<file path="src/rtl/serial_subtractor_if.sv">
// serial_subtractor_if: request/result bundle for the bit-serial subtractor.
// Latency: none (wires only).
// Backpressure: none; the slave reports busy and ignores start while busy.
//
// Signals:
//   start, a, b, bin   requester -> subtractor (operands sampled on accepted start)
//   busy, done         subtractor status (busy during bit processing, done one cycle)
//   diff, bout, ovf    result, borrow-out and signed-overflow flag; valid when done=1
interface serial_subtractor_if #(
    parameter int WIDTH = 8
);
    logic             start;
    logic [WIDTH-1:0] a;
    logic [WIDTH-1:0] b;
    logic             bin;
    logic             busy;
    logic             done;
    logic [WIDTH-1:0] diff;
    logic             bout;
    logic             ovf;

    // Requester side: drives the operation, observes status and result.
    modport master (
        output start,
        output a,
        output b,
        output bin,
        input  busy,
        input  done,
        input  diff,
        input  bout,
        input  ovf
    );

    // Subtractor side.
    modport slave (
        input  start,
        input  a,
        input  b,
        input  bin,
        output busy,
        output done,
        output diff,
        output bout,
        output ovf
    );
endinterface

</file>
<file path="src/rtl/serial_subtractor.sv">
// serial_subtractor: bit-serial a - b - bin, one bit per clk edge, LSB first.
// Latency: start accepted at edge 0, done pulses in the cycle after edge WIDTH.
// Backpressure: start ignored while busy; accepted in IDLE and in the DONE cycle.
//
// Ports:
//   clk   rising-edge clock
//   rst   asynchronous active-high reset
//   bus   serial_subtractor_if.slave: start/a/b/bin in, busy/done/diff/bout/ovf out
// Parameter WIDTH: operand and result width, legal range 2..32.
// Optional feature: define SERIAL_SUB_OVERFLOW_EN to produce the signed
// overflow flag on ovf; when undefined ovf is tied to 0 and no overflow
// logic exists.
module serial_subtractor #(
    parameter int WIDTH = 8
) (
    input  logic               clk,
    input  logic               rst,
    serial_subtractor_if.slave bus
);
    // Counter must be able to hold WIDTH itself (value after the final shift).
    localparam int               CNT_W = $clog2(WIDTH + 1);
    localparam logic [CNT_W-1:0] LAST  = CNT_W'(WIDTH - 1);

    typedef enum logic [1:0] {
        IDLE  = 2'd0,
        SHIFT = 2'd1,
        DONE  = 2'd2
    } state_t;

    state_t state;
    state_t state_nxt;

    // Operands are shifted right every SHIFT edge so bit 0 is always the
    // bit currently being processed.
    logic [WIDTH-1:0] a_sh;
    logic [WIDTH-1:0] b_sh;
    logic             br;
    logic [CNT_W-1:0] cnt;
    logic [WIDTH-1:0] diff_r;
    logic             bout_r;

    logic accept;
    logic last_bit;
    logic x;
    logic y;
    logic d;
    logic br_nxt;

    // A new request is taken whenever no bits are in flight.
    assign accept   = bus.start && (state != SHIFT);
    assign last_bit = (cnt == LAST);

    // One full-subtractor slice.
    assign x      = a_sh[0];
    assign y      = b_sh[0];
    assign d      = x ^ y ^ br;
    assign br_nxt = (~x & y) | (~(x ^ y) & br);

    // ------------------------------------------------------------------
    // FSM: state register
    // ------------------------------------------------------------------
    always_ff @(posedge clk or posedge rst) begin
        if (rst) begin
            state <= IDLE;
        end else begin
            state <= state_nxt;
        end
    end

    // ------------------------------------------------------------------
    // FSM: next-state logic
    // ------------------------------------------------------------------
    always_comb begin
        state_nxt = state;
        case (state)
            IDLE:    state_nxt = bus.start ? SHIFT : IDLE;
            SHIFT:   state_nxt = last_bit ? DONE : SHIFT;
            DONE:    state_nxt = bus.start ? SHIFT : IDLE;
            default: state_nxt = IDLE;
        endcase
    end

    // ------------------------------------------------------------------
    // FSM: outputs (pure function of state, so async reset clears them
    // immediately)
    // ------------------------------------------------------------------
    always_comb begin
        bus.busy = 1'b0;
        bus.done = 1'b0;
        case (state)
            SHIFT:   bus.busy = 1'b1;
            DONE:    bus.done = 1'b1;
            default: ;
        endcase
    end

    // ------------------------------------------------------------------
    // Datapath
    // ------------------------------------------------------------------
    always_ff @(posedge clk or posedge rst) begin
        if (rst) begin
            a_sh   <= '0;
            b_sh   <= '0;
            br     <= 1'b0;
            cnt    <= '0;
            diff_r <= '0;
            bout_r <= 1'b0;
        end else if (accept) begin
            // diff/bout keep the previous result until bits start arriving.
            a_sh <= bus.a;
            b_sh <= bus.b;
            br   <= bus.bin;
            cnt  <= '0;
        end else if (state == SHIFT) begin
            a_sh   <= a_sh >> 1;
            b_sh   <= b_sh >> 1;
            br     <= br_nxt;
            cnt    <= cnt + 1'b1;
            // Result bits enter at the MSB; after WIDTH shifts the first
            // (LSB) result bit has walked down to bit 0.
            diff_r <= {d, diff_r[WIDTH-1:1]};
            if (last_bit) begin
                bout_r <= br_nxt;
            end
        end
    end

    assign bus.diff = diff_r;
    assign bus.bout = bout_r;

`ifdef SERIAL_SUB_OVERFLOW_EN
    // The shifted operand copies lose their sign bits, so the signs are
    // captured separately at accept time.
    logic a_msb;
    logic b_msb;
    logic ovf_r;

    always_ff @(posedge clk or posedge rst) begin
        if (rst) begin
            a_msb <= 1'b0;
            b_msb <= 1'b0;
            ovf_r <= 1'b0;
        end else if (accept) begin
            a_msb <= bus.a[WIDTH-1];
            b_msb <= bus.b[WIDTH-1];
        end else if ((state == SHIFT) && last_bit) begin
            // On the final edge d is the sign bit of the result.
            ovf_r <= (a_msb != b_msb) && (d != a_msb);
        end
    end

    assign bus.ovf = ovf_r;
`else
    assign bus.ovf = 1'b0;
`endif

endmodule
</file>
<file path="src/flat_wrapper.sv">
// flat-port wrapper written by rule: the top's interface ports become plain ports
module serial_subtractor_flat 
#(
    parameter int WIDTH = 8
)
  (clk, rst, bus_start, bus_a, bus_b, bus_bin, bus_busy, bus_done, bus_diff, bus_bout, bus_ovf);
  serial_subtractor_if #(.WIDTH(WIDTH)) bus_i ();
  input  logic clk;
  input  logic rst;
  input wire logic [$bits(bus_i.start)-1:0] bus_start;
  input wire logic [$bits(bus_i.a)-1:0] bus_a;
  input wire logic [$bits(bus_i.b)-1:0] bus_b;
  input wire logic [$bits(bus_i.bin)-1:0] bus_bin;
  output wire logic [$bits(bus_i.busy)-1:0] bus_busy;
  output wire logic [$bits(bus_i.done)-1:0] bus_done;
  output wire logic [$bits(bus_i.diff)-1:0] bus_diff;
  output wire logic [$bits(bus_i.bout)-1:0] bus_bout;
  output wire logic [$bits(bus_i.ovf)-1:0] bus_ovf;
  assign bus_i.start = bus_start;
  assign bus_i.a = bus_a;
  assign bus_i.b = bus_b;
  assign bus_i.bin = bus_bin;
  assign bus_busy = bus_i.busy;
  assign bus_done = bus_i.done;
  assign bus_diff = bus_i.diff;
  assign bus_bout = bus_i.bout;
  assign bus_ovf = bus_i.ovf;
  serial_subtractor #(.WIDTH(WIDTH)) u_core (.clk(clk), .rst(rst), .bus(bus_i));
endmodule
</file>
<file path="config.mk">
export PLATFORM = asap7
export DESIGN_NAME = serial_subtractor_flat
export DESIGN_NICKNAME = d
export VERILOG_FILES = /design/src/rtl/serial_subtractor_if.sv /design/src/rtl/serial_subtractor.sv /design/src/flat_wrapper.sv
export SDC_FILE = /design/constraint.sdc
export NUM_CORES = 1
export LEC_CHECK = 0
export ABC_AREA = 1
export BUFFER_PORTS_ARGS = -buffer_cell BUFx2_ASAP7_75t_R
export CORE_ASPECT_RATIO = 1.25
export CORE_MARGIN = 1.2
export CORE_UTILIZATION = 25
export CORNER = TC
export CTS_BUF_LIST = BUFx2_ASAP7_75t_R BUFx4_ASAP7_75t_R BUFx8_ASAP7_75t_R
export DETAILED_ROUTE_END_ITERATION = 12
export SLEW_MARGIN = 20
export SYNTH_ARGS = -nofsm -noshare
export SYNTH_HDL_FRONTEND = slang
export SYNTH_SLANG_ARGS = --single-unit
</file>
<file path="constraint.sdc">
# times in ps, capacitances in fF
create_clock -name clk -period 286 [get_ports clk]
set_clock_uncertainty 5 [all_clocks]
set_input_delay 14.3 -clock clk [delete_from_list [all_inputs] [get_ports clk]]
set_output_delay 14.3 -clock clk [all_outputs]
set_load 10 [all_outputs]
</file>
==> out/metrics.yaml, run 1 <==
layout_common_cells: "BUFx2, NAND2x1, INVx1"
route.detailed.drc: 0
synthCells: 182
ir_worst_vdd_v: 0.00644
fin_nets: 307
die_x_um: 11.7
worst_path_max_delay_cell: "DFFASRHQNx1"
r2r_cells: 5
insertion_delay_ps: 54
arrival_ps: 242
cpPeakStageDelay_ps: 74
wl_per_cell_um: 1.17
first_iter_violations: 36
ys_types: 24
powerDensity_nw_per_um2: 20900
grt_max_degree: 33
final_antenna_net_count: 0
syn_area_um2: 27.1
startpoint: "u_core.state[1]$_DFF_PP0_"
crit_required_ps: 267
ff2ff_setup_slack_ps: 55
pre_cts_ws_ps: 50.7
gp_congestion: 0.523
dr.pass1.iters: 3
crit_family: "buffers and inverters"
grt_pass1_vias: 1806
worstSetupPathType: "reg -> out"
r2r_end: "u_core.a_sh[6]$_DFFE_PP0P_"
die_h_um: 14.0
crit_chain: "INVx1 > NOR2x1 > BUFx6f > BUFx2"
cts_resized: 0
grt_usage_pct: 3.61
ios: 32
h-tree-depth: 2
die_area_um2: 164
cts_tree: "done"
hp-class: "in -> async"
max_cap_viol_count: 0
worst_r2r_startpoint: "u_core.state[1]$_DFF_PP0_"
ys_ff_latch: 32
rsz0062_at_grt: "false"
start_kind: "register"
viasPerCell: 4.66
setup_ws_ps: 24.4
relSlewSlack_pct: 69.5
ys_seq_area_share_pct: 44.8
clkTransAtPathRegs_ps: 20
fmaxAchievable_mhz: 3820
hpwl_um: 311
num_rows: 42
final_util_pct: 34.9
drive_gt1_share_pct: 36.0
via_count: 1723
yosys_warnings: 1
root_buffer: "BUFx4"
tns_ps: 0
drv_slew: 0
worst_pin_slew_ps: 97.6
grt-ovfl-total: 0
coreArea_um2: 105
min_period_over_period_pct: 91.5
io_buffers: 30
outcome: "finished, final reports clean"
syn_avg_cell_area_um2: 0.149
cts_inserted_buffers: 5
syn_to_final_growth_pct: 34.6
cts_sinks: 32
layout.cells.non_filler: 370
setup_violations: 0
diodes: 0
cp_max_fo: 20
dp.cells: 324
initial_utilization_pct: 25.9
wl_um: 433
total_leakage_power_nw: 22.7
mostFrequentLayoutCell: "BUFx2"
end_kind: "output port"
crit_buf_inv: 3
final-hold-violation-count: 0
grt_pass1_wl_um: 767
min_period_ps: 262
cts_buffer_depth: 2
## layer usage
layer | routed length [µm] | global-route usage [%] | vias up
M1 | - | - | 703
M2 | 169 | 7.78 | 927
M3 | 207 | 6.98 | 75
M4 | 36 | 1.44 | 18
M5 | 19 | 1.47 | 0
M6 | 0 | 0 | 0
M7 | 0 | 0 | -
## per-stage QoR
stage | instance area [µm²] | hold slack [ps] | power [mW]
floorplan | 28.5 | 11.2 | 0.612
global placement | 32.8 | 32.7 | 0.657
detailed placement | 32.8 | 32.7 | 0.660
CTS | 36.3 | 3.75 | 0.767
global route | 36.5 | 5.16 | 0.795
finish | 36.5 | 4.41 | 0.762
## kinds of logic (layout without fill, tap and decap cells)
family,Yosys count,in the layout,share of synthesized area [%]
compound gates,18,18,7.26
fa+ha+maj,1,1,0.753
buf+inv,43,116,9.25
flops,32,32,44.8
other cells,2,33,0.323
simple gates,86,86,37.7
## how the worst max path moves through the flow
stage / endpoint / slack, ps / cells after the start
finish: bus_busy / 24 / 4
global route: bus_busy / 11 / 4
CTS: bus_busy / 10 / 4
detailed placement: u_core.bus.diff[1]$_DFFE_PP0P_ / 51 / 4
global placement: u_core.bus.diff[1]$_DFFE_PP0P_ / 52 / 4
floorplan: u_core.a_sh[0]$_DFFE_PP0P_ / 62 / 4
## cell usage after synthesis
master | number | area [µm²]
NOR3x1 | 1 | 0.160
NOR2x1 | 16 | 1.40
BUFx2 | 3 | 0.219
OAI21x1 | 3 | 0.350
INVx1 | 33 | 1.44
OAI22x1 | 2 | 0.292
BUFx12f | 1 | 0.262
TIELOx1 | 1 | 0.0437
NAND3x1 | 7 | 1.12
NAND3x2 | 8 | 2.33
AO21x1 | 8 | 0.700
AND2x2 | 1 | 0.0875
AOI21x1 | 2 | 0.233
NAND2x1 | 44 | 3.85
BUFx6f | 1 | 0.146
TIEHIx1 | 1 | 0.0437
NAND2x2 | 8 | 1.17
AO22x2 | 2 | 0.292
DFFASRHQNx1 | 32 | 12.1
OR3x1 | 1 | 0.0875
FAx1 | 1 | 0.204
BUFx3 | 3 | 0.262
OA21x2 | 1 | 0.102
INVx4 | 2 | 0.175
## report_power, final
group / internal (mW) / switching (mW)
clock network: 0.0548 / 0.0428
registers: 0.203 / 0.0318
logic: 0.151 / 0.278
total: 0.409 / 0.353
## sequential cells by signal, indices dropped and copies added (netlist names)
register and count:
u_core.br 1, u_core.bus.diff 8, u_core.a_sh 8, u_core.cnt 4
u_core.bus.bout 1, u_core.b_sh 8, u_core.state 2
## final cells by class
type | count | area [µm²]
Clock buffer | 7 | 0.860
Tie cell | 33 | 1.44
Timing Repair Buffer | 74 | 5.61
Tap cell | 84 | 2.45
Fill cell | 524 | 68.2
Sequential cell | 32 | 12.1
Inverter | 35 | 1.62
Multi-Input combinational cell | 105 | 12.4
## worst register-to-register path, stage by stage, from the launching register on
cell and delay (ps):
DFFASRHQNx1 74, BUFx3 29, AOI21x1 11, BUFx3 44
NAND2x1 30, NAND3x2 20
## what timing repair did
item | 4_1_cts | 5_1_grt
endpoints found under the hold margin | 52 | 0
endpoints found under the setup margin | 0 | 1
setup buffers | 0 | 2
hold buffers | 37 | 0
Note: power is estimated with default switching activity, not from simulation.
==> run 2, diff against run 1 <==
--- a/config.mk
+++ b/config.mk
@@ -14,4 +14,5 @@
 export CTS_BUF_LIST = BUFx2_ASAP7_75t_R BUFx4_ASAP7_75t_R BUFx8_ASAP7_75t_R
 export DETAILED_ROUTE_END_ITERATION = 12
+export PLACE_DENSITY = 0.39
 export SLEW_MARGIN = 20
 export SYNTH_ARGS = -nofsm -noshare
--- a/constraint.sdc
+++ b/constraint.sdc
@@ -4,3 +4,3 @@
 set_input_delay 14.3 -clock clk [delete_from_list [all_inputs] [get_ports clk]]
 set_output_delay 14.3 -clock clk [all_outputs]
-set_load 10 [all_outputs]
+set_load 5 [all_outputs]
==> run 2 against run 1 <==
Die area unchanged. Maximum frequency decreased by 1.4%. Worst setup slack got worse by 3.6 ps. Flip-flop and latch count unchanged. Count of clock-buffer cells in the layout increased by 1. Hold slack improved by 0.071 ps. Core utilization decreased by 0.17 points. Final cell count unchanged. Register-to-register slack got worse by 6 ps. Sequential share of layout area increased by 0.16 points. Wire length increased by 6.2%. Power decreased by 5.8%.
==> out/metrics.yaml, run 2 (same netlist as run 1, synthesis figures left out) <==
final_util_pct: 34.7  # -0.17 points
setup_violations: 0  # unchanged
die_h_um: 14.0  # unchanged
worstSetupPathType: "reg -> out"
tns_ps: 0  # unchanged
grt_max_degree: 33  # unchanged
die_x_um: 11.7  # unchanged
crit_chain: "INVx1 > NOR2x1 > BUFx6f > BUFx2"
cts_buffer_depth: 2  # unchanged
fin_nets: 306  # -0.33%
cts_tree: "done"
drive_gt1_share_pct: 36.0  # unchanged
relSlewSlack_pct: 69.2  # -0.28 points
coreArea_um2: 105  # unchanged
start_kind: "register"
rsz0062_at_grt: "false"
syn_to_final_growth_pct: 34.0
grt_pass1_vias: 1759  # -2.6%
crit_required_ps: 267  # about the same
cp_max_fo: 20  # unchanged
max_cap_viol_count: 0  # unchanged
grt-ovfl-total: 0  # unchanged
grt_usage_pct: 3.84  # +0.23 points
ir_worst_vdd_v: 0.00439  # -32%
wl_um: 460  # +6.2%
total_leakage_power_nw: 22.2  # -2.2%
first_iter_violations: 16  # -56%
final_antenna_net_count: 0  # unchanged
wl_per_cell_um: 1.24  # +6.2%
diodes: 0  # unchanged
cts_resized: 0  # unchanged
io_buffers: 30  # unchanged
clkTransAtPathRegs_ps: 20  # about the same
cts_sinks: 32  # unchanged
mostFrequentLayoutCell: "BUFx2"
layout_common_cells: "BUFx2, NAND2x1, INVx1"
min_period_over_period_pct: 92.7  # +1.3 points
drv_slew: 0  # unchanged
grt_pass1_wl_um: 807  # +5.2%
hp-class: "in -> reg"
hpwl_um: 326  # +4.6%
initial_utilization_pct: 25.9  # unchanged
fmaxAchievable_mhz: 3770  # -1.4%
viasPerCell: 4.60  # -1.2%
worst_pin_slew_ps: 98.5  # +0.908 ps
final-hold-violation-count: 0  # unchanged
powerDensity_nw_per_um2: 19800  # -5.4%
cpPeakStageDelay_ps: 84  # +10 ps
dr.pass1.iters: 2  # -1
worst_path_max_delay_cell: "DFFASRHQNx1"
h-tree-depth: 2  # unchanged
outcome: "finished, final reports clean"
ios: 32  # unchanged
cts_inserted_buffers: 5  # unchanged
via_count: 1702  # -1.2%
root_buffer: "BUFx4"
end_kind: "output port"
num_rows: 42  # unchanged
arrival_ps: 246  # +4 ps
insertion_delay_ps: 53  # about the same
gp_congestion: 0.515  # -1.6%
route.detailed.drc: 0  # unchanged
min_period_ps: 265  # +3.59 ps
die_area_um2: 164  # unchanged
[run 2: cell types whose count changed in the layout (fill, tap and decap cells not counted)]
cell / delta
BUFx8: -1
BUFx2: +2
BUFx6f: -1
[run 2: final timing paths]
path                                        startpoint                              to  slack [ps]  cells past startpoint
max in group asynchronous                          rst       u_core.cnt[1]$_DFFE_PP0P_         242                      4
setup / recovery             u_core.state[1]$_DFF_PP0_                        bus_busy          21                      4
min in group asynchronous                          rst      u_core.b_sh[6]$_DFFE_PP0P_           6                      4
setup reg to reg             u_core.state[1]$_DFF_PP0_  u_core.bus.diff[5]$_DFFE_PP0P_          49                      4
hold / removal                               bus_start       u_core.cnt[2]$_DFFE_PP0P_           4                      5
hold reg to reg            u_core.bus.bout$_DFFE_PP0P_     u_core.bus.bout$_DFFE_PP0P_          52                      1
[run 2: through the flow]
stage	area, µm²	total power [mW]	instances	setup slack (ps)	hold slack, ps
after CTS	36.3	0.728	370	18.6	4.11
after floorplan	28.5	0.573	213	62.1	11.2
final	36.3	0.717	370	20.8	4.48
after global placement	32.8	0.625	325	49.0	33.0
after detailed placement	32.8	0.625	325	48.7	32.6
after global routing	36.3	0.753	370	11.9	3.31
[run 2: what timing repair did]
item / in CTS / in global routing
hold endpoints to repair: 52 / 0
setup buffers: 0 / 0
hold buffers: 37 / 0
[run 2: cell type report]
cell class | instances | area, µm²
tie cells | 33 | 1.44
repair buffers | 73 | 5.47
fillers | 549 | 68.4
flip-flops and latches | 32 | 12.1
well taps | 84 | 2.45
inverters | 35 | 1.62
clock buffers | 8 | 0.831
multi-input cells | 105 | 12.4
[run 2: power breakdown]
| part | internal [mW] | switching, mW | total [mW] | leakage, nW |
|---|---|---|---|---|
| clock | 0.0500 | 0.0438 | 0.0938 | 0.972 |
| combinational | 0.149 | 0.239 | 0.388 | 16.0 |
| sequential | 0.203 | 0.0327 | 0.235 | 5.25 |
| total | 0.402 | 0.315 | 0.717 | 22.2 |
[run 2: worst max-delay path, delay by kind of cell, from the launching register on]
kind          cells  cell delay [ps]
buf+inv           3               89
flops             1               84
simple gates      1               15
[run 2: layer usage]
| metal | share of wire, % | global-route usage [%] | routed length [µm] | vias up |
|---|---|---|---|---|
| M4 | 6.3 | 1.56 | 29 | 16 |
| M5 | 3.7 | 1.38 | 17 | 0 |
| M1 | - | - | - | 702 |
| M7 | 0 | 0 | 0 | - |
| M6 | 0 | 0 | 0 | 0 |
| M3 | 47 | 7.27 | 218 | 59 |
| M2 | 42 | 8.62 | 194 | 925 |
==> run 3, diff against run 2 <==
Clock period 286 ps to 260 ps, I/O delays scaled along.
==> run 3 against run 2 <==
Core utilization increased by 0.42 points. Flip-flop and latch count stayed put. Combinational power increased by 12%. Hold slack improved by 0.10 ps. Sequential power up 10%. Highest routed layer unchanged. Die area is the same. Cell area rose by 1.2%. Critical path depth stayed put. Worst setup slack got worse by 1.7 ps. Final cell count increased by 1.4%. Non-clock buffer count rose by 5.
==> out/metrics.yaml, run 3 (same netlist as run 1, synthesis figures left out) <==
outcome: "finished, final reports clean"
min_from: "bus_b[7]"
route.detailed.drc: 0  # unchanged
setup_violations: 0  # unchanged
viasPerCell: 4.59  # -0.17%
dp.cells: 328  # +0.92%
initial_utilization_pct: 25.9  # unchanged
final-hold-violation-count: 0  # unchanged
crit_required_ps: 242  # -25 ps
h-tree-depth: 2  # unchanged
holdPathEnd: "u_core.b_sh[7]$_DFFE_PP0P_"
worst_r2r_startpoint: "u_core.state[1]$_DFF_PP0_"
coreArea_um2: 105  # unchanged
diodes: 0  # unchanged
arrival_ps: 223  # -23 ps
final_antenna_net_count: 0  # unchanged
drive_gt1_share_pct: 37.1  # +1.1 points
io_buffers: 30  # unchanged
via_count: 1722  # +1.2%
busiest_layer: "M2"
die_x_um: 11.7  # unchanged
wl_per_cell_um: 1.27  # +2.1%
rsz0062_at_grt: "false"
ff2ff_setup_slack_ps: 32  # -17 ps
whs_ps: 4.58  # +0.102 ps
total_leakage_power_nw: 23.1  # +3.9%
grt_max_degree: 33  # unchanged
start_kind: "register"
drv_slew: 0  # unchanged
grt_pass1_vias: 1774  # +0.85%
end_kind: "output port"
powerDensity_nw_per_um2: 21700  # +9.7%
ios: 32  # unchanged
m3_usage_pct: 7.61  # +0.33 points
worstSetupPathType: "reg -> out"
cp_max_fo: 10  # -50%
hpwl_um: 352  # +8.1%
max_cap_viol_count: 0  # unchanged
min_period_ps: 241
m2_usage_pct: 8.91  # +0.29 points
grt_usage_pct: 4.04  # +0.20 points
power.total_uw: 796  # +11%
syn_to_final_growth_pct: 35.6
r2r_cells: 5  # +1
wl_um: 476  # +3.5%
final_util_pct: 35.1  # +0.42 points
fmaxAchievable_mhz: 4150
insertion_delay_ps: 54  # about the same
die_area_um2: 164  # unchanged
cts_inserted_buffers: 5  # unchanged
worst_pin_slew_ps: 103  # +4.64 ps
min_period_over_period_pct: 92.7
grt-ovfl-total: 0  # unchanged
first_iter_violations: 37  # +21
fin_nets: 311  # +1.6%
clkTransAtPathRegs_ps: 20  # about the same
cts_tree: "done"
layout.cells.non_filler: 375  # +1.4%
dr.pass1.iters: 3  # +1
cts_resized: 0  # unchanged
die_h_um: 14.0  # unchanged
cts_buffer_depth: 2  # unchanged
grt_pass1_wl_um: 832  # +3.1%
cts_sinks: 32  # unchanged
gp_congestion: 0.506  # -1.6%
hp-class: "in -> reg"
tns_ps: 0  # unchanged
mostFrequentLayoutCell: "BUFx2"
ir_worst_vdd_v: 0.00428  # -2.6%
relSlewSlack_pct: 67.8  # -1.5 points
r2r_end: "u_core.bus.diff[1]$_DFFE_PP0P_"
num_rows: 42  # unchanged
hold_depth: 4  # -1
root_buffer: "BUFx4"
grtUsagem4_pct: 1.73  # +0.17 points
layout_common_cells: "BUFx2, NAND2x1, INVx1"
[run 3: cell count changes in the layout (fill, tap and decap cells not counted)]
cell   before  now
BUFx3       5   10
[run 3: how the worst max path moves through the flow]
stage	from	slack (ps)	to
final	u_core.state[1]$_DFF_PP0_	19	bus_busy
after global routing	u_core.state[1]$_DFF_PP0_	8	bus_busy
after CTS	u_core.state[1]$_DFF_PP0_	4	bus_busy
after detailed placement	u_core.state[0]$_DFF_PP0_	34	u_core.bus.diff[1]$_DFFE_PP0P_
after global placement	u_core.state[1]$_DFF_PP0_	36	u_core.br$_DFFE_PP0P_
after floorplan	u_core.state[1]$_DFF_PP0_	36	u_core.a_sh[5]$_DFFE_PP0P_
[run 3: worst max-delay path: stages, from the launching register on]
cell	delay [ps]
DFFASRHQNx1	67
INVx1	17
NOR2x1	14
BUFx3	34
BUFx2	35
[run 3: through the flow]
step                instance area, µm²  setup WS (ps)
detailed placement                33.1           33.9
floorplan                         28.5           36.1
CTS                               36.6           3.58
global route                      36.8           7.82
global placement                  33.1           36.4
finish                            36.8           19.1
[run 3: layout make-up]
| class | instances | area, µm² |
|---|---|---|
| repair buffers | 78 | 5.90 |
| fillers | 571 | 68.0 |
| tie cells | 33 | 1.44 |
| clock buffers | 8 | 0.831 |
| flip-flops and latches | 32 | 12.1 |
| well taps | 84 | 2.45 |
| inverters | 35 | 1.62 |
| multi-input cells | 105 | 12.4 |
[run 3: per-layer routing]
layer | vias up | wire length [µm]
M1 | 712 | -
M2 | 948 | 204
M3 | 44 | 228
M4 | 18 | 24
M5 | 0 | 18
M6 | 0 | 0
M7 | - | 0
[run 3: report_power, final]
part	internal, mW	total (mW)	switching [mW]
Combinational	0.171	0.435	0.264
Sequential	0.223	0.259	0.0358
Clock	0.0550	0.103	0.0479
[run 3: repair_timing]
action	CTS	global route
setup endpoints to repair	0	1
setup buffers	0	2
hold endpoints to repair	52	0
hold buffers	37	0
